**config.mk**
```make
export PLATFORM = asap7
export DESIGN_NAME = operand_deserializer
export DESIGN_NICKNAME = d
export VERILOG_FILES = /design/src/rtl/operand_deserializer.sv
export SDC_FILE = /design/constraint.sdc
export NUM_CORES = 1
export LEC_CHECK = 0
export ABC_AREA = 1
export BUFFER_PORTS_ARGS = -buffer_cell BUFx2_ASAP7_75t_R
export CAP_MARGIN = 25
export CORE_MARGIN = 1
export CORE_UTILIZATION = 30
export CORNER = TC
export CTS_CLUSTER_DIAMETER = 10
export DETAILED_ROUTE_END_ITERATION = 8
export PLACE_DENSITY = 0.6
export REMOVE_ABC_BUFFERS = 1
export SETUP_SLACK_MARGIN = 30.0
export SKIP_CTS_REPAIR_TIMING = 1
export SLEW_MARGIN = 5
export SYNTH_ARGS = -nofsm -noshare
export SYNTH_HDL_FRONTEND = slang
export SYNTH_SLANG_ARGS = --single-unit
```
**constraint.sdc**
```tcl
# times in ps, capacitances in fF
create_clock -name clk -period 383 [get_ports clk]
set_input_delay 38.3 -clock clk [delete_from_list [all_inputs] [get_ports clk]]
set_output_delay 38.3 -clock clk [all_outputs]
set_load 3 [all_outputs]
```
**src/rtl/operand_deserializer.sv**
```systemverilog
// operand_deserializer
// Receive side of the operand serial link feeding the matrix-multiply datapath.
// Collects N_ELEM (A,B) element beats, framed by in_first on element 0, into
// packed parallel vectors and presents each finished frame on a valid/ready
// output. Framing violations (resync on a new first marker, orphan beats)
// raise a one-cycle frame_err pulse.
//
// Element k of a frame lands in bits [k*DATA_W +: DATA_W] of out_a/out_b.
// While a completed frame waits for the consumer, the earlier beats of the
// next frame are still accepted; only the completing beat is stalled.

module operand_deserializer #(
  parameter int DATA_W = 8,
  parameter int N_ELEM = 4   // legal range 1..16
) (
  input  logic                     clk,
  input  logic                     reset,
  input  logic                     in_valid,
  input  logic                     in_first,
  input  logic [DATA_W-1:0]        in_a,
  input  logic [DATA_W-1:0]        in_b,
  output logic                     in_ready,
  output logic                     out_valid,
  input  logic                     out_ready,
  output logic [N_ELEM*DATA_W-1:0] out_a,
  output logic [N_ELEM*DATA_W-1:0] out_b,
  output logic                     frame_err
);

  localparam int IDX_W = $clog2(N_ELEM) + 1;
  localparam int VEC_W = N_ELEM * DATA_W;
  localparam logic [IDX_W-1:0] IDX_ZERO = {IDX_W{1'b0}};
  localparam logic [IDX_W-1:0] IDX_ONE  = IDX_W'(1);
  localparam logic [IDX_W-1:0] IDX_LAST = IDX_W'(N_ELEM - 1);

  // Registered state
  logic [IDX_W-1:0] idx_r;
  logic [VEC_W-1:0] asm_a_r;
  logic [VEC_W-1:0] asm_b_r;
  logic [VEC_W-1:0] out_a_r;
  logic [VEC_W-1:0] out_b_r;
  logic             out_valid_r;
  logic             frame_err_r;

  // Beat classification
  logic at_first_s;
  logic at_last_s;
  logic in_ready_s;
  logic acc_s;
  logic normal_s;
  logic resync_s;
  logic orphan_s;
  logic complete_s;

  // Assembly vectors with the current beat merged in
  logic [VEC_W-1:0] merged_a_s;
  logic [VEC_W-1:0] merged_b_s;
  logic [VEC_W-1:0] restart_a_s;
  logic [VEC_W-1:0] restart_b_s;

  // Next-state values
  logic [IDX_W-1:0] idx_nxt_s;
  logic [VEC_W-1:0] asm_a_nxt_s;
  logic [VEC_W-1:0] asm_b_nxt_s;
  logic [VEC_W-1:0] out_a_nxt_s;
  logic [VEC_W-1:0] out_b_nxt_s;
  logic             out_valid_nxt_s;
  logic             frame_err_nxt_s;

  // Classify the incoming beat; in_ready depends only on registers and out_ready
  always_comb begin
    at_first_s = (idx_r == IDX_ZERO);
    at_last_s  = (idx_r == IDX_LAST);
    // Only the completing beat must wait for the held frame to drain.
    in_ready_s = !(at_last_s && out_valid_r && !out_ready);
    acc_s      = in_valid && in_ready_s;
    // Expected framing: first marker exactly on slot 0.
    normal_s   = acc_s && (in_first == at_first_s);
    resync_s   = acc_s && in_first && !at_first_s;
    orphan_s   = acc_s && !in_first && at_first_s;
    complete_s = normal_s && at_last_s;
  end

  // Build the assembly vector with the current beat written to slot idx, and
  // the restart vector used when a resync beat begins a fresh frame at slot 0
  always_comb begin
    merged_a_s  = asm_a_r;
    merged_b_s  = asm_b_r;
    restart_a_s = asm_a_r;
    restart_b_s = asm_b_r;
    for (int k = 0; k < N_ELEM; k++) begin
      merged_a_s[k*DATA_W +: DATA_W]  = (idx_r == IDX_W'(k)) ? in_a : asm_a_r[k*DATA_W +: DATA_W];
      merged_b_s[k*DATA_W +: DATA_W]  = (idx_r == IDX_W'(k)) ? in_b : asm_b_r[k*DATA_W +: DATA_W];
      restart_a_s[k*DATA_W +: DATA_W] = (k == 0) ? in_a : asm_a_r[k*DATA_W +: DATA_W];
      restart_b_s[k*DATA_W +: DATA_W] = (k == 0) ? in_b : asm_b_r[k*DATA_W +: DATA_W];
    end
  end

  // Next index and assembly contents
  always_comb begin
    idx_nxt_s   = idx_r;
    asm_a_nxt_s = asm_a_r;
    asm_b_nxt_s = asm_b_r;
    if (complete_s) begin
      // Frame handed to the output registers; start the next one at slot 0.
      idx_nxt_s   = IDX_ZERO;
      asm_a_nxt_s = merged_a_s;
      asm_b_nxt_s = merged_b_s;
    end else if (normal_s) begin
      idx_nxt_s   = idx_r + IDX_ONE;
      asm_a_nxt_s = merged_a_s;
      asm_b_nxt_s = merged_b_s;
    end else if (resync_s) begin
      // Partial frame abandoned; the new first beat occupies slot 0.
      idx_nxt_s   = IDX_ONE;
      asm_a_nxt_s = restart_a_s;
      asm_b_nxt_s = restart_b_s;
    end else begin
      // Idle, stalled or orphan beat: nothing in the assembly changes.
      idx_nxt_s   = idx_r;
      asm_a_nxt_s = asm_a_r;
      asm_b_nxt_s = asm_b_r;
    end
  end

  // Next output frame, valid flag and error pulse
  always_comb begin
    out_a_nxt_s     = out_a_r;
    out_b_nxt_s     = out_b_r;
    out_valid_nxt_s = out_valid_r;
    frame_err_nxt_s = resync_s || orphan_s;
    if (complete_s) begin
      // A completing beat is only accepted when the output slot is free or
      // draining this cycle, so loading here never overwrites a held frame.
      out_a_nxt_s     = merged_a_s;
      out_b_nxt_s     = merged_b_s;
      out_valid_nxt_s = 1'b1;
    end else if (out_valid_r && out_ready) begin
      // Drained with nothing new: vectors keep their last value.
      out_valid_nxt_s = 1'b0;
    end else begin
      out_valid_nxt_s = out_valid_r;
    end
  end

  // State and output registers with synchronous reset
  always_ff @(posedge clk) begin
    if (reset) begin
      idx_r       <= IDX_ZERO;
      asm_a_r     <= {VEC_W{1'b0}};
      asm_b_r     <= {VEC_W{1'b0}};
      out_a_r     <= {VEC_W{1'b0}};
      out_b_r     <= {VEC_W{1'b0}};
      out_valid_r <= 1'b0;
      frame_err_r <= 1'b0;
    end else begin
      idx_r       <= idx_nxt_s;
      asm_a_r     <= asm_a_nxt_s;
      asm_b_r     <= asm_b_nxt_s;
      out_a_r     <= out_a_nxt_s;
      out_b_r     <= out_b_nxt_s;
      out_valid_r <= out_valid_nxt_s;
      frame_err_r <= frame_err_nxt_s;
    end
  end

  assign in_ready  = in_ready_s;
  assign out_valid = out_valid_r;
  assign out_a     = out_a_r;
  assign out_b     = out_b_r;
  assign frame_err = frame_err_r;

endmodule

```
**asap7_excerpts/config.mk**
```make
# From asap7/config.mk (excerpt)
# The design's config.mk overrides what is set with ?=.
export DONT_USE_CELLS          = *x1p*_ASAP7* *xp*_ASAP7*
export DONT_USE_CELLS          += SDF* ICG*
export PLACE_DENSITY ?= 0.60
export MIN_ROUTING_LAYER       ?= M2
export MIN_CLK_ROUTING_LAYER   ?= M4
export MAX_ROUTING_LAYER       ?= M7
```
**asap7_excerpts/tech.lef**
```lef
# From asap7/lef/asap7_tech_1x_201209.lef (excerpt)
LAYER M2
  TYPE ROUTING ;
  DIRECTION HORIZONTAL ;
  WIDTH 0.018 ;
  PITCH 0.045 0.036 ;
END M2
LAYER M3
  TYPE ROUTING ;
  DIRECTION VERTICAL ;
  PITCH 0.036 ;
  WIDTH 0.018 ;
END M3
LAYER M4
  TYPE ROUTING ;
  DIRECTION HORIZONTAL ;
  PITCH 0.048 ;
  WIDTH 0.024 ;
END M4
LAYER M5
  TYPE ROUTING ;
  DIRECTION VERTICAL ;
  PITCH 0.048 ;
  WIDTH 0.024 ;
END M5
LAYER M6
  TYPE ROUTING ;
  DIRECTION HORIZONTAL ;
  PITCH 0.064 ;
  WIDTH 0.032 ;
END M6
LAYER M7
  TYPE ROUTING ;
  DIRECTION VERTICAL ;
  PITCH 0.064 ;
  WIDTH 0.032 ;
  TYPE ROUTING ;
  DIRECTION VERTICAL ;
END M7
# From asap7/lef/asap7sc7p5t_28_R_1x_220121a.lef (excerpt)
SITE asap7sc7p5t
  CLASS CORE ;
  SIZE 0.054 BY 0.270 ;
END asap7sc7p5t
```
**asap7_excerpts/setRC.tcl**
```tcl
# From asap7/setRC.tcl (excerpt)
# Resistance in kohm and capacitance in fF, per um of wire. Final timing uses extracted values instead.
set_layer_rc -layer M2 -resistance 4.62311E-02 -capacitance 1.84542E-01
set_layer_rc -layer M3 -resistance 3.63251E-02 -capacitance 1.53955E-01
set_layer_rc -layer M4 -resistance 2.03083E-02 -capacitance 1.89434E-01
set_layer_rc -layer M5 -resistance 1.93005E-02 -capacitance 1.71593E-01
set_layer_rc -layer M6 -resistance 1.18619E-02 -capacitance 1.76146E-01
set_layer_rc -layer M7 -resistance 1.25311E-02 -capacitance 1.47030E-01
set_wire_rc -signal -resistance 3.23151E-02 -capacitance 1.73323E-01
set_wire_rc -clock -resistance 5.13971E-02 -capacitance 1.44549E-01
```
**asap7_excerpts/cells.lib**
```liberty
/* Parts of the Liberty data used for synthesis and timing (excerpt, values as in the source). It
   holds, for a selection of cell families, the type with the most total area after synthesis (run
   1). Some cells of the worst setup path after layout (run 1) are included. Some of that path's
   arcs have their delay table, with only the index points near the path's slews and loads. Further
   tables are examples, with their first few index points only. All files have the units and
   conditions of the first. Other cells, attributes and tables are omitted. */
/* asap7/lib/NLDM/asap7sc7p5t_AO_RVT_TT_nldm_211120.lib.gz */
library (asap7sc7p5t_AO_RVT_TT_nldm_211120) {
  delay_model : table_lookup;
  capacitive_load_unit (1,ff);
  leakage_power_unit : "1pW";
  time_unit : "1ps";
  voltage_unit : "1V";
  nom_temperature : 25;
  nom_voltage : 0.7;
  operating_conditions (PVT_0P7V_25C) {
    process : 1;
    temperature : 25;
    voltage : 0.7;
  }
  lu_table_template (delay_template_7x7_x1) {
    variable_1 : input_net_transition;
    variable_2 : total_output_net_capacitance;
  }
  cell (AO21x1_ASAP7_75t_R) {
    area : 0.08748;
    pin (Y) {
      direction : output;
      function : "(A1 * A2) + (B)";
      timing () {
        related_pin : "A1";
        timing_sense : positive_unate;
        timing_type : combinational;
        cell_fall (delay_template_7x7_x1) {
          index_1 ("80, 160");
          index_2 ("0.72, 1.44, 2.88");
          values ( \
            "37.4254, 40.6912, 46.1233", \
            "47.9508, 51.4268, 57.055" \
          );
        }
      }
    }
    pin (A1) {
      direction : input;
      capacitance : 0.556025;
    }
    pin (A2) {
      direction : input;
      capacitance : 0.57002;
    }
    pin (B) {
      direction : input;
      capacitance : 0.570737;
    }
  }
  cell (AOI21x1_ASAP7_75t_R) {
    area : 0.11664;
    leakage_power () {
      value : 126.959;
    }
    pin (Y) {
      direction : output;
      function : "(!A1 * !B) + (!A2 * !B)";
    }
    pin (A1) {
      direction : input;
      capacitance : 1.11252;
    }
    pin (A2) {
      direction : input;
      capacitance : 0.963289;
    }
    pin (B) {
      direction : input;
      capacitance : 1.13437;
    }
  }
}
/* asap7/lib/NLDM/asap7sc7p5t_INVBUF_RVT_TT_nldm_220122.lib.gz */
library (asap7sc7p5t_INVBUF_RVT_TT_nldm_211120) {
  lu_table_template (delay_template_7x7_x1) {
    variable_1 : input_net_transition;
    variable_2 : total_output_net_capacitance;
  }
  cell (BUFx3_ASAP7_75t_R) {
    area : 0.08748;
    pin (Y) {
      direction : output;
      function : "A";
      timing () {
        related_pin : "A";
        timing_sense : positive_unate;
        timing_type : combinational;
        cell_fall (delay_template_7x7_x1) {
          index_1 ("40, 80, 160");
          index_2 ("2.88, 5.76, 11.52");
          values ( \
            "30.5576, 34.4179, 41.1153", \
            "39.3076, 43.3931, 50.3196", \
            "51.374, 55.7983, 62.9923" \
          );
        }
      }
    }
    pin (A) {
      direction : input;
      capacitance : 0.62959;
    }
  }
  cell (INVx1_ASAP7_75t_R) {
    area : 0.04374;
    leakage_power () {
      value : 51.1588;
    }
    pin (Y) {
      direction : output;
      function : "!A";
    }
    pin (A) {
      direction : input;
      capacitance : 0.619928;
    }
  }
}
/* asap7/lib/NLDM/asap7sc7p5t_OA_RVT_TT_nldm_211120.lib.gz */
library (asap7sc7p5t_OA_RVT_TT_nldm_211120) {
  lu_table_template (delay_template_7x7_x1) {
    variable_1 : input_net_transition;
    variable_2 : total_output_net_capacitance;
  }
  power_lut_template (power_template_7x7_x1) {
    variable_1 : input_transition_time;
    variable_2 : total_output_net_capacitance;
  }
  cell (OAI21x1_ASAP7_75t_R) {
    area : 0.11664;
    leakage_power () {
      value : 140.085;
    }
    pin (Y) {
      direction : output;
      function : "(!A1 * !A2) + (!B)";
      timing () {
        related_pin : "A1";
        timing_sense : negative_unate;
        timing_type : combinational;
        cell_rise (delay_template_7x7_x1) {
          index_1 ("10, 20, 40, 80");
          index_2 ("2.88, 5.76");
          values ( \
            "20.4185, 31.5702", \
            "23.7343, 34.8714", \
            "30.292, 41.7025", \
            "39.9554, 54.438" \
          );
        }
      }
      internal_power () {
        related_pin : "B";
        when : "(!A1 * A2)";
        rise_power (power_template_7x7_x1) {
          index_1 ("5, 10");
          index_2 ("0.72, 1.44");
          values ( \
            "0.340016, 0.343668", \
            "0.330112, 0.336726" \
          );
        }
      }
    }
    pin (A1) {
      direction : input;
      capacitance : 1.1124;
    }
    pin (A2) {
      direction : input;
      capacitance : 0.952497;
    }
    pin (B) {
      direction : input;
      capacitance : 1.25069;
    }
  }
}
/* asap7/lib/NLDM/asap7sc7p5t_SEQ_RVT_TT_nldm_220123.lib */
library (asap7sc7p5t_SEQ_RVT_TT_nldm_220123) {
  lu_table_template (delay_template_7x7) {
    variable_1 : input_net_transition;
    variable_2 : total_output_net_capacitance;
  }
  power_lut_template (passive_power_template_7x1) {
    variable_1 : input_transition_time;
  }
  cell (DFFHQNx1_ASAP7_75t_R) {
    area : 0.2916;
    leakage_power () {
      value : 229.737;
    }
    pin (QN) {
      direction : output;
      function : "IQN";
    }
    pin (CLK) {
      direction : input;
      capacitance : 0.474736;
      internal_power () {
        when : "(!D * !QN)";
        fall_power (passive_power_template_7x1) {
          index_1 ("5, 10, 20");
          values ( \
            "0.573837, 0.570405, 0.564506" \
          );
        }
      }
    }
    pin (D) {
      direction : input;
      capacitance : 0.558822;
    }
    ff (IQN,IQNN) {
      clocked_on : "CLK";
      next_state : "!D";
    }
  }
  cell (DFFHQNx2_ASAP7_75t_R) {
    area : 0.30618;
    pin (QN) {
      direction : output;
      function : "IQN";
      timing () {
        related_pin : "CLK";
        timing_sense : non_unate;
        timing_type : rising_edge;
        cell_fall (delay_template_7x7) {
          index_1 ("10, 20");
          index_2 ("2.88, 5.76");
          values ( \
            "64.7409, 74.138", \
            "68.0518, 77.445" \
          );
        }
      }
    }
    pin (CLK) {
      direction : input;
      capacitance : 0.474859;
    }
    pin (D) {
      direction : input;
      capacitance : 0.559029;
    }
    ff (IQN,IQNN) {
      clocked_on : "CLK";
      next_state : "!D";
    }
  }
}
/* asap7/lib/NLDM/asap7sc7p5t_SIMPLE_RVT_TT_nldm_211120.lib.gz */
library (asap7sc7p5t_SIMPLE_RVT_TT_nldm_211120) {
  lu_table_template (delay_template_7x7_x1) {
    variable_1 : input_net_transition;
    variable_2 : total_output_net_capacitance;
  }
  cell (NAND2x1_ASAP7_75t_R) {
    area : 0.08748;
    pin (Y) {
      direction : output;
      function : "(!A) + (!B)";
      timing () {
        related_pin : "B";
        timing_sense : negative_unate;
        timing_type : combinational;
        cell_fall (delay_template_7x7_x1) {
          index_1 ("20, 40");
          index_2 ("0.72, 1.44, 2.88");
          values ( \
            "10.2158, 13.1088, 17.7457", \
            "12.9037, 16.8992, 23.1671" \
          );
        }
      }
    }
    pin (A) {
      direction : input;
      capacitance : 0.990183;
    }
    pin (B) {
      direction : input;
      capacitance : 0.990331;
    }
  }
  cell (NAND3x1_ASAP7_75t_R) {
    area : 0.16038;
    leakage_power () {
      value : 116.986;
    }
    pin (Y) {
      direction : output;
      function : "(!A) + (!B) + (!C)";
    }
    pin (A) {
      direction : input;
      capacitance : 1.29358;
    }
    pin (B) {
      direction : input;
      capacitance : 1.26033;
    }
    pin (C) {
      direction : input;
      capacitance : 1.208;
    }
  }
  cell (NOR2x1_ASAP7_75t_R) {
    area : 0.08748;
    pin (Y) {
      direction : output;
      function : "(!A * !B)";
      timing () {
        related_pin : "A";
        timing_sense : negative_unate;
        timing_type : combinational;
        cell_fall (delay_template_7x7_x1) {
          index_1 ("10, 20, 40");
          index_2 ("1.44, 2.88");
          values ( \
            "12.9493, 17.715", \
            "16.4268, 21.2972", \
            "21.9899, 28.065" \
          );
        }
      }
    }
    pin (A) {
      direction : input;
      capacitance : 1.00136;
    }
    pin (B) {
      direction : input;
      capacitance : 1.01718;
    }
  }
}
```
======== Cells and area after synthesis (run 1), for the excerpt's cell types ========
cells by type
  library cell                   number  area (sq um)
  DFFHQNx1                       124     36.158
  OAI21x1                        160     18.662
  AOI21x1                        123     14.347
  NAND3x1                        64      10.264
  NAND2x1                        57      4.986
  INVx1                          103     4.505
  NOR2x1                         34      2.974
  AO21x1                         19      1.662
  BUFx3                          13      1.137
  types not in the excerpt (12)  92      8.719
  total                          789     103.416

======== Slew, load and delay along the final worst setup path (run 1) ========
Extracted parasitics: loads include the wires, and delays are computed at the effective capacitance, not at the whole load.
launch
  kind .................................... register to register
  clock arrival at the launching flip-flop .. 81.9 ps
arcs
  library cell  timing arc  edge in and out  wire delay to the input (ps)  input transition (ps)  load capacitance (fF)  arc delay (ps)  arrival at the output (ps)
  DFFHQNx2      CLK->QN     rise->fall       0.0                           14.0                   5.43                   74.2            156.0
  BUFx3         A->Y        fall->fall       0.3                           40.4                   6.51                   35.2            191.5
  NOR2x1        B->Y        fall->rise       0.3                           20.4                   1.70                   16.9            208.8
  NAND2x1       B->Y        rise->fall       0.1                           29.3                   2.06                   17.2            226.0
  OAI21x1       A1->Y       fall->rise       0.1                           20.9                   3.59                   26.7            252.8
  NOR2x1        A->Y        rise->fall       0.3                           39.7                   1.96                   24.0            277.2
  BUFx10        A->Y        fall->fall       0.1                           25.1                   67.27                  36.7            314.1
  AO21x1        A1->Y       fall->fall       39.6                          132.0                  1.05                   45.8            399.4
  NOR2x1        B->Y        fall->rise       0.0                           16.0                   0.62                   10.8            410.3
end of the path
  arrival ................................. 410.3 ps
  required time ........................... 451.7 ps
  path slack .............................. 41.4 ps

==> results of run 1 <==
per-layer routing:
| layer | up-vias | track usage | wire [um] |
|---|---|---|---|
| M7 | - | 0 | 0 |
| M5 | 0 | 0.0176 | 51 |
| M4 | 54 | 0.0224 | 161 |
| M2 | 3776 | 0.153 | 938 |
| M6 | 0 | 0 | 0 |
| M1 | 2766 | - | - |
| M3 | 265 | 0.111 | 970 |
cell type report:
| type | count | area (um2) |
|---|---|---|
| Inverter | 104 | 4.59 |
| Tap cell | 136 | 3.97 |
| Fill cell | 1638 | 220 |
| Sequential cell | 124 | 36.2 |
| Clock buffer | 27 | 5.57 |
| Timing Repair Buffer | 135 | 11.5 |
| Clock inverter | 5 | 0.394 |
| Multi-Input combinational cell | 491 | 57.6 |
stage by stage:
stage / hold slack (ps) / instance area (um2) / utilization / TNS (ps) / power [uW]
final: 2.57 / 120 / 0.352 / 0 / 1110
after global routing: 0.157 / 120 / 0.352 / 0 / 1140
after CTS: -14.8 / 117 / 0.345 / -8.65 / 1110
after detailed placement: 53.5 / 111 / 0.328 / 0 / 645
after global placement: 52.5 / 111 / 0.328 / 0 / 644
after floorplan: 33.0 / 98.1 / - / -79174 / 610
flip-flops by register name (all words and copies together) (netlist names):
name,count
asm_a_r,29
asm_b_r,26
frame_err,1
idx_r,3
out_a,32
out_b,32
out_valid,1
critical path, cell delays in order, from the launching register on:
cell      delay (ps)
DFFHQNx2          74
BUFx3             35
NOR2x1            17
NAND2x1           17
OAI21x1           27
NOR2x1            24
BUFx10            37
AO21x1            46
NOR2x1            11
cells by family after synthesis:
logic type                count (synthesis)
and+or+nand+nor                         172
AOI/OAI and AO/OA                       317
xor gates and xnor gates                  2
DFF                                     124
buffers and inverters                   174
worst min path at each step:
stage,to,start,slack [ps],cells past startpoint
2_1_floorplan,asm_a_r[7],reset,33,1
3_3_place_gp,asm_a_r[25],asm_a_r[25],53,1
3_5_place_dp,asm_a_r[25],asm_a_r[25],53,1
4_1_cts,asm_a_r[0],in_a[0],-15,3
5_1_grt,out_b[29],in_b[5],0.2,4
6_report,idx_r[0],in_first,3,4
cells in the final DEF (no fill, tap or decap), types with 2 or more instances in the layout:
cell type  netlist  final
AND3x1           2      2
BUFx4f           0      2
OA21x2           6      6
INVx3            0      5
OR2x2            9      9
AOI211x1         9      9
BUFx24           0      3
INVx1          103    102
NAND2x1         57     57
NOR2x1          34     33
BUFx10           0     22
AO21x1          19     19
OAI21x1        160    160
AOI21x1        123    123
NAND3x1         64     64
BUFx2           56     99
NOR3x1           3      2
XOR2x2           2      2
BUFx3           13     27
BUFx6f           0      6
DFFHQNx1       124    123
power by group:
| group | leakage, uW | total, uW | internal (uW) | switching (uW) |
|---|---|---|---|---|
| combinational | 0.0681 | 204 | 62.3 | 142 |
| sequential | 0.0275 | 433 | 416 | 16.8 |
| clock | 0.00877 | 472 | 306 | 167 |
| total | 0.104 | 1110 | 784 | 325 |
cells in the mapped netlist (all sizes together):
master / number
AND2: 1
AND3: 2
AO21: 19
AOI21: 123
AOI211: 9
BUF: 70
DFFHQN: 124
INV: 104
NAND2: 58
NAND3: 65
NOR2: 34
NOR3: 3
OA21: 6
OAI21: 160
OR2: 9
XOR2: 2
==> impl_results.md, run 1 <==
* Status: finished clean
* Rows at 68
* Min Tclk post-route at 342 ps
* GRT Util Overall at 0.0620
* Mean routed wirelength per cell at 2.08 um
* Synth top area share at 0.350
* Final setup fails at 0
* First-pass DRT Iterations at 3
* PwrDens at 9260 nW/um2
* Setup CP Type: register to register
* R2R setup slack at 41 ps
* Compound-gate portion of the synthesized area at 0.356
* LEAKAGE at 0.104 uW
* Reg-to-Reg Start: idx_r[0]
* Starting density of the core at 0.304
* Largest family of logic cells by synthesized area: compound AO/OA/AOI/OAI gates
* Worst-Skew Late Latency at 83 ps
* Critical R2R Capture: out_a[26]
* CTS tree: built
* Clk sinks at 124
* Nets at 894
* Clk slew on worst S/H paths at 14 ps
* Iter 0 DRT Violations at 97
* Routed vias at 6861
* Pre-CTS WS at 14.7 ps
* IO Count at 88
* Crit end category: register
* Root Buffer: BUFx4
* Vias per inst at 6.71
* Final slew viol count at 0
* RSZ-0062 raised after global routing: true
* Synth warnings at 1
* Min-Delay Path Class: input pin to register
* Maximum VDD drop at 3.03 mV
* Core ar. at 340 um2
* Post-route insts no fill at 1022
* Adder-Cell Fraction of Synth Area at 0
* Share of cells above drive strength 1 at 0.217
* Pin count of the biggest net entering global routing at 72
* Final worst setup slack at 41.4 ps
* Worst slew pin tran at 238 ps
* First-pass GRT wire length at 3370 um
* Quantity of I/O buffers inserted on ports at 87
* Fmax at 2930 MHz
* CTS Buf Count at 17
* Placed cells at 970
* Period utilisation layout at 0.892
* CP Launch Point: idx_r[0]
* Routability Congestion at 0.529
* Startpoint types: register
* R2R depth at 8
* Die height at 20.6 um
* Syn Area/Cell at 0.131 um2
* Die X at 20.6 um
* Top cells by area, synth: DFFHQNx1 (35%), OAI21x1 (18%), AOI21x1 (14%)
* Clk_skew at 4.89 ps
* Htree depth at 4
* WP data required at 452 ps
* Post-synthesis sequential area ratio at 0.350
* Worst-path fanout max at 48
* Slew Limit Headroom at 0.258
* Simple-gate share of the synthesized area at 0.195
* Synthesis-to-layout area growth at 15.8%
* Synth Register Bits at 124
* DRC errors left at 0
* Synth unique cells at 21
* Synthesized area at 103 um2
* Final WL at 2120 um
* Hold Vio Cnt, Final at 0
* End point of the critical path: out_a[26]
* HPWL after detailed placement at 1410 um
* Post-synthesis xor/xnor area fraction at 0.00310
* Die area at 423 um2
* ANT cells at 0
* GRT overflow at 0
* Number of global-route vias before repair at 6350
* Arrival @ worst endpoint at 410 ps
* Deepest clock path buffer count at 2
* Synth area leader: DFFHQNx1
* Cells after Synth at 789
* Max-cap violations at 0
* Post-route antenna net violation count at 0
Note: power is estimated with default switching activity, not from simulation.
==> run 2, diff against run 1 <==
==> constraint.sdc (replaced) <==
# times in ps, capacitances in fF
create_clock -name clk -period 390 [get_ports clk]
set_input_delay 39 -clock clk [delete_from_list [all_inputs] [get_ports clk]]
set_output_delay 39 -clock clk [all_outputs]
set_load 3 [all_outputs]
==> run 2 against run 1 <==
  * Fmax is 4.3% lower
  * First-iteration DRC count shrank 26%
  * Clock skew is 0.81 ps higher
  * Hold slack gained 0.40 ps
  * Design area is 2.1% lower
  * Non-clock buffer count is 10 lower
==> impl_results.md, run 2 (synthesized netlist as in run 1, its figures left out) <==
* Root Buffer: BUFx4
* GRT overflow at 0 (unchanged)
* Nets at 884 (-1.1%)
* Worst hold slack at 2.97 ps (+0.403 ps)
* CTS tree: built
* Crit end category: register
* CTS Buf Count at 17 (unchanged)
* Number of global-route vias before repair at 6350 (unchanged)
* Maximum VDD drop at 3.09 mV (+1.8%)
* Clk sinks at 124 (unchanged)
* DRC errors left at 0 (unchanged)
* HPWL after detailed placement at 1440 um (+2.4%)
* RSZ-0062 raised after global routing: false
* Sequential Area at 36.2 um2 (about the same)
* Min Tclk post-route at 357 ps (+15.2 ps)
* Final setup fails at 0 (unchanged)
* PwrDens at 8650 nW/um2 (-6.6%)
* Clk slew on worst S/H paths at 15 ps (about the same)
* Share of cells above drive strength 1 at 0.208 (-0.00894)
* Max-cap violations at 0 (unchanged)
* Min-Delay Path Class: input pin to register
* LEAKAGE at 0.100 uW (-4.2%)
* Deepest clock path buffer count at 2 (unchanged)
* Placed cell area at 111 um2 (about the same)
* Mean routed wirelength per cell at 2.10 um (+1.1%)
* Routed vias at 6870 (+0.13%)
* Slew Limit Headroom at 0.487 (+0.229)
* Status: finished clean
* Htree depth at 4 (unchanged)
* Vias per inst at 6.79 (+1.1%)
* WP data required at 463 ps (+11 ps)
* Clk_skew at 5.70 ps (+0.807 ps)
* Startpoint types: register
* Worst-path fanout max at 39 (-19%)
* Footprint of the multi-input gates at 57.4 um2 (-0.33%)
* Quantity of I/O buffers inserted on ports at 87 (unchanged)
* Setup CP Type: register to register
* TNS Setup at 0 ps (unchanged)
* Rows at 68 (unchanged)
* Post-route insts no fill at 1012 (-0.98%)
* Die area at 423 um2 (unchanged)
* Iter 0 DRT Violations at 72 (-26%)
* Final slew viol count at 0 (unchanged)
* Filler cell count at 1618 (-1.2%)
* GRT Util Overall at 0.0625 (+0.000577)
* First-pass GRT wire length at 3370 um (-0.12%)
* Core ar. at 340 um2 (unchanged)
* Period utilisation layout at 0.915 (+0.0230)
* Die height at 20.6 um (unchanged)
* Arrival @ worst endpoint at 429 ps (+19 ps)
* Routability Congestion at 0.519 (-1.9%)
* Most frequent cells in the layout: OAI21x1 (160), AOI21x1 (123), DFFHQNx1 (121), INVx1 (102), BUFx2 (99)
* ANT cells at 0 (unchanged)
* Post-route antenna net violation count at 0 (unchanged)
* Final WL at 2120 um (about the same)
* Hold Vio Cnt, Final at 0 (unchanged)
* IO Count at 88 (unchanged)
* Pin count of the biggest net entering global routing at 72 (unchanged)
* Fmax at 2800 MHz (-4.3%)
* Design area at 117 um2 (-2.1%)
* Leading cell type in the layout, fill and taps excluded: OAI21x1
* First-pass DRT Iterations at 6 (+3)
* Worst slew pin tran at 164 ps (-73.4 ps)
* Worst-Skew Late Latency at 84 ps (about the same)
* Synthesis-to-layout area growth at 13.4%
* Die X at 20.6 um (unchanged)
* Starting density of the core at 0.304 (unchanged)
* Placed cells at 970 (unchanged)
==> run 2: changes by cell type in the layout (fill, tap and decap cells not counted), sizes merged <==
cell / before / now
INV: 109 / 108
BUF: 162 / 153
==> run 2: final cells by class <==
cell class / instances / share of cell area
inverters: 104 / 0.0392
clock buffers: 28 / 0.0397
repair buffers: 125 / 0.0869
well taps: 136 / 0.0338
flip-flops and latches: 124 / 0.309
multi-input cells: 491 / 0.489
clock inverters: 4 / 0.00249
==> run 2: through the flow <==
| step | setup WS (ps) | util | total power (uW) |
|---|---|---|---|
| 4_1_cts | -5.34 | 0.342 | 1020 |
| 2_1_floorplan | -725 | - | 599 |
| 3_3_place_gp | 45.3 | 0.327 | 632 |
| 5_1_grt | 32.2 | 0.345 | 1040 |
| 3_5_place_dp | 42.6 | 0.327 | 633 |
| 6_report | 33.2 | 0.345 | 1010 |
==> run 2: critical path, stage by stage, from the launching register on <==
cell      delay (ps)
DFFHQNx2          85
NOR2x1            25
NAND2x1           19
OAI21x1           42
NOR2x1            34
BUFx6f            38
NAND3x1           47
AOI21x1           14
==> run 2: path summary, 6_finish.rpt <==
| kind | start | end | slack (ps) | cells past startpoint |
|---|---|---|---|---|
| max reg2reg | idx_r[0] | out_a[4] | 33 | 7 |
| min | in_b[2] | out_b[26] | 3 | 4 |
| min reg2reg | asm_a_r[25] | asm_a_r[25] | 53 | 1 |
| max | idx_r[0] | out_a[4] | 33 | 7 |
==> run 2: report_power, final <==
part	internal, uW	leakage [uW]	switching [uW]
logic	58.3	0.0654	138
registers	409	0.0276	16.7
clock network	237	0.00691	155
==> run 2: routing by layer <==
metal / share of wire / routed length, um / track usage
M2: 0.44 / 938 / 0.150
M3: 0.46 / 984 / 0.115
M4: 0.067 / 142 / 0.0208
M5: 0.028 / 59 / 0.0202
M6: 0 / 0 / 0
M7: 0 / 0 / 0
==> run 3, diff against run 2 <==
--- a/config.mk
+++ b/config.mk
@@ -9,11 +9,11 @@
 export BUFFER_PORTS_ARGS = -buffer_cell BUFx2_ASAP7_75t_R
 export CAP_MARGIN = 25
 export CORE_MARGIN = 1
-export CORE_UTILIZATION = 30
+export CORE_UTILIZATION = 49
 export CORNER = TC
 export CTS_CLUSTER_DIAMETER = 10
 export DETAILED_ROUTE_END_ITERATION = 8
-export PLACE_DENSITY = 0.6
+export PLACE_DENSITY = 0.82
 export REMOVE_ABC_BUFFERS = 1
 export SETUP_SLACK_MARGIN = 30.0
 export SKIP_CTS_REPAIR_TIMING = 1
==> constraint.sdc (replaced) <==
# times in ps, capacitances in fF
create_clock -name clk -period 416 [get_ports clk]
set_input_delay 41.6 -clock clk [delete_from_list [all_inputs] [get_ports clk]]
set_output_delay 41.6 -clock clk [all_outputs]
set_load 3 [all_outputs]
==> run 3 against run 2 <==
  * First-iteration DRC count is 50% higher
  * Routed wire length decreased by 13%
  * Non-clock buffer count decreased by 3
  * Clock skew down 1.1 ps
  * Final cell count is 3.3% lower
  * Critical endpoint is now in_ready
  * Largest power group unchanged
==> impl_results.md, run 3 (synthesized netlist as in run 1, its figures left out) <==
* Core Util, Final at 0.563 (+0.218)
* Final setup fails at 0 (unchanged)
* Core ar. at 207 um2 (-39%)
* Slew Limit Headroom at 0.305 (-0.182)
* Min-Delay Path Class: input pin to register
* Maximum VDD drop at 3.41 mV (+11%)
* Clk sinks at 124 (unchanged)
* Deepest clock path buffer count at 2 (unchanged)
* DRC errors left at 0 (unchanged)
* Min Tclk post-route at 365 ps
* CTS tree: built
* Starting density of the core at 0.499 (+0.195)
* Vias per inst at 6.96 (+2.5%)
* Routed length on M2 at 715 um (-24%)
* Share of cells above drive strength 1 at 0.204 (-0.00387)
* Routability Congestion at 0.560 (+7.8%)
* Arrival @ worst endpoint at 323 ps (-106 ps)
* TNS Setup at 0 ps (unchanged)
* Max-cap violations at 0 (unchanged)
* Clk slew on worst S/H paths at 14 ps (about the same)
* HPWL after detailed placement at 1270 um (-12%)
* LEAKAGE at 0.0998 uW (-0.17%)
* Most frequent cells in the layout: OAI21x1 (160), AOI21x1 (123), DFFHQNx1 (123), INVx1 (102), BUFx2 (100)
* Quantity of I/O buffers inserted on ports at 87 (unchanged)
* ANT cells at 0 (unchanged)
* Iter 0 DRT Violations at 108 (+50%)
* Fmax at 2740 MHz
* Power Total at 974 uW (-4.0%)
* First-pass DRT Iterations at 3 (-3)
* Rows at 53 (-22%)
* Hold Vio Cnt, Final at 0 (unchanged)
* WP data required at 374 ps (-88 ps)
* Die height at 16.5 um (-20%)
* Pin count of the biggest net entering global routing at 72 (unchanged)
* Post-route insts no fill at 979 (-3.3%)
* Synthesis-to-layout area growth at 12.7%
* Crit end category: output port
* Worst-Skew Late Latency at 83 ps (about the same)
* Setup CP Type: register to output port
* Period utilisation layout at 0.877
* Worst-path fanout max at 58 (+49%)
* Post-route antenna net violation count at 0 (unchanged)
* Die area at 273 um2 (-35%)
* Final WL at 1850 um (-13%)
* CTS Buf Count at 17 (unchanged)
* IO Count at 88 (unchanged)
* Placed cells at 937 (-3.4%)
* PwrDens at 8360 nW/um2 (-3.4%)
* Startpoint types: register
* Root Buffer: BUFx4
* WL M4 at 189 um (+33%)
* Mean routed wirelength per cell at 1.89 um (-9.8%)
* Nets at 881 (-0.34%)
* Leading cell type in the layout, fill and taps excluded: OAI21x1
* M3 routed WL at 905 um (-8.0%)
* Number of global-route vias before repair at 6326 (-0.38%)
* Htree depth at 4 (unchanged)
* GRT Util Overall at 0.0864 (+0.0238)
* Final slew viol count at 0 (unchanged)
* Routed vias at 6809 (-0.89%)
* Status: finished clean
* RSZ-0062 raised after global routing: false
* GRT overflow at 0 (unchanged)
* Worst slew pin tran at 223 ps (+58.4 ps)
* Clk_skew at 4.58 ps (-1.12 ps)
* Die X at 16.5 um (-20%)
* First-pass GRT wire length at 3050 um (-9.4%)
-- run 3: cell count changes in the layout (fill, tap and decap cells not counted), sizes merged --
cell and change:
BUF -1, INV -2
-- run 3: metrics by stage --
stage | setup WS, ps | instance area, um2 | hold slack, ps
2_1_floorplan | -699 | 98.1 | 36.3
4_1_cts | 21.9 | 116 | -9.31
6_report | 51.3 | 117 | 5.80
3_3_place_gp | 58.6 | 110 | 52.4
3_5_place_dp | 55.1 | 110 | 53.0
5_1_grt | 33.4 | 117 | 0.855
-- run 3: metal layers --
layer	part of all wire	GRT usage
M7	0	0
M6	0	0
M5	0.024	0.0164
M4	0.10	0.0311
M3	0.49	0.169
M2	0.39	0.204
-- run 3: path summary, 6_finish.rpt --
kind / end / depth (start not counted) / slack, ps / start
setup / recovery: in_ready / 5 / 51 / idx_r[2]
setup reg to reg: out_b[19] / 7 / 61 / idx_r[0]
hold reg to reg: asm_a_r[28] / 1 / 53 / asm_a_r[28]
hold / removal: out_valid / 3 / 6 / out_ready
-- run 3: layout make-up --
cell class	count	area, um2
Fill cell	1055	90.6
Clock buffer	30	5.23
Tap cell	106	3.09
Inverter	104	4.59
Multi-Input combinational cell	491	57.4
Clock inverter	2	0.146
Timing Repair Buffer	122	9.86
Sequential cell	124	36.2
-- run 3: power by group --
part | leakage (uW) | switching (uW) | internal [uW]
Sequential | 0.0275 | 15.8 | 383
Combinational | 0.0646 | 129 | 53.5
Clock | 0.00771 | 141 | 252
-- run 3: critical path: stages (launching register included) --
cell	delay [ps]
DFFHQNx1	80
INVx1	25
NOR3x1	22
BUFx10	53
NAND2x1	23
BUFx2	28
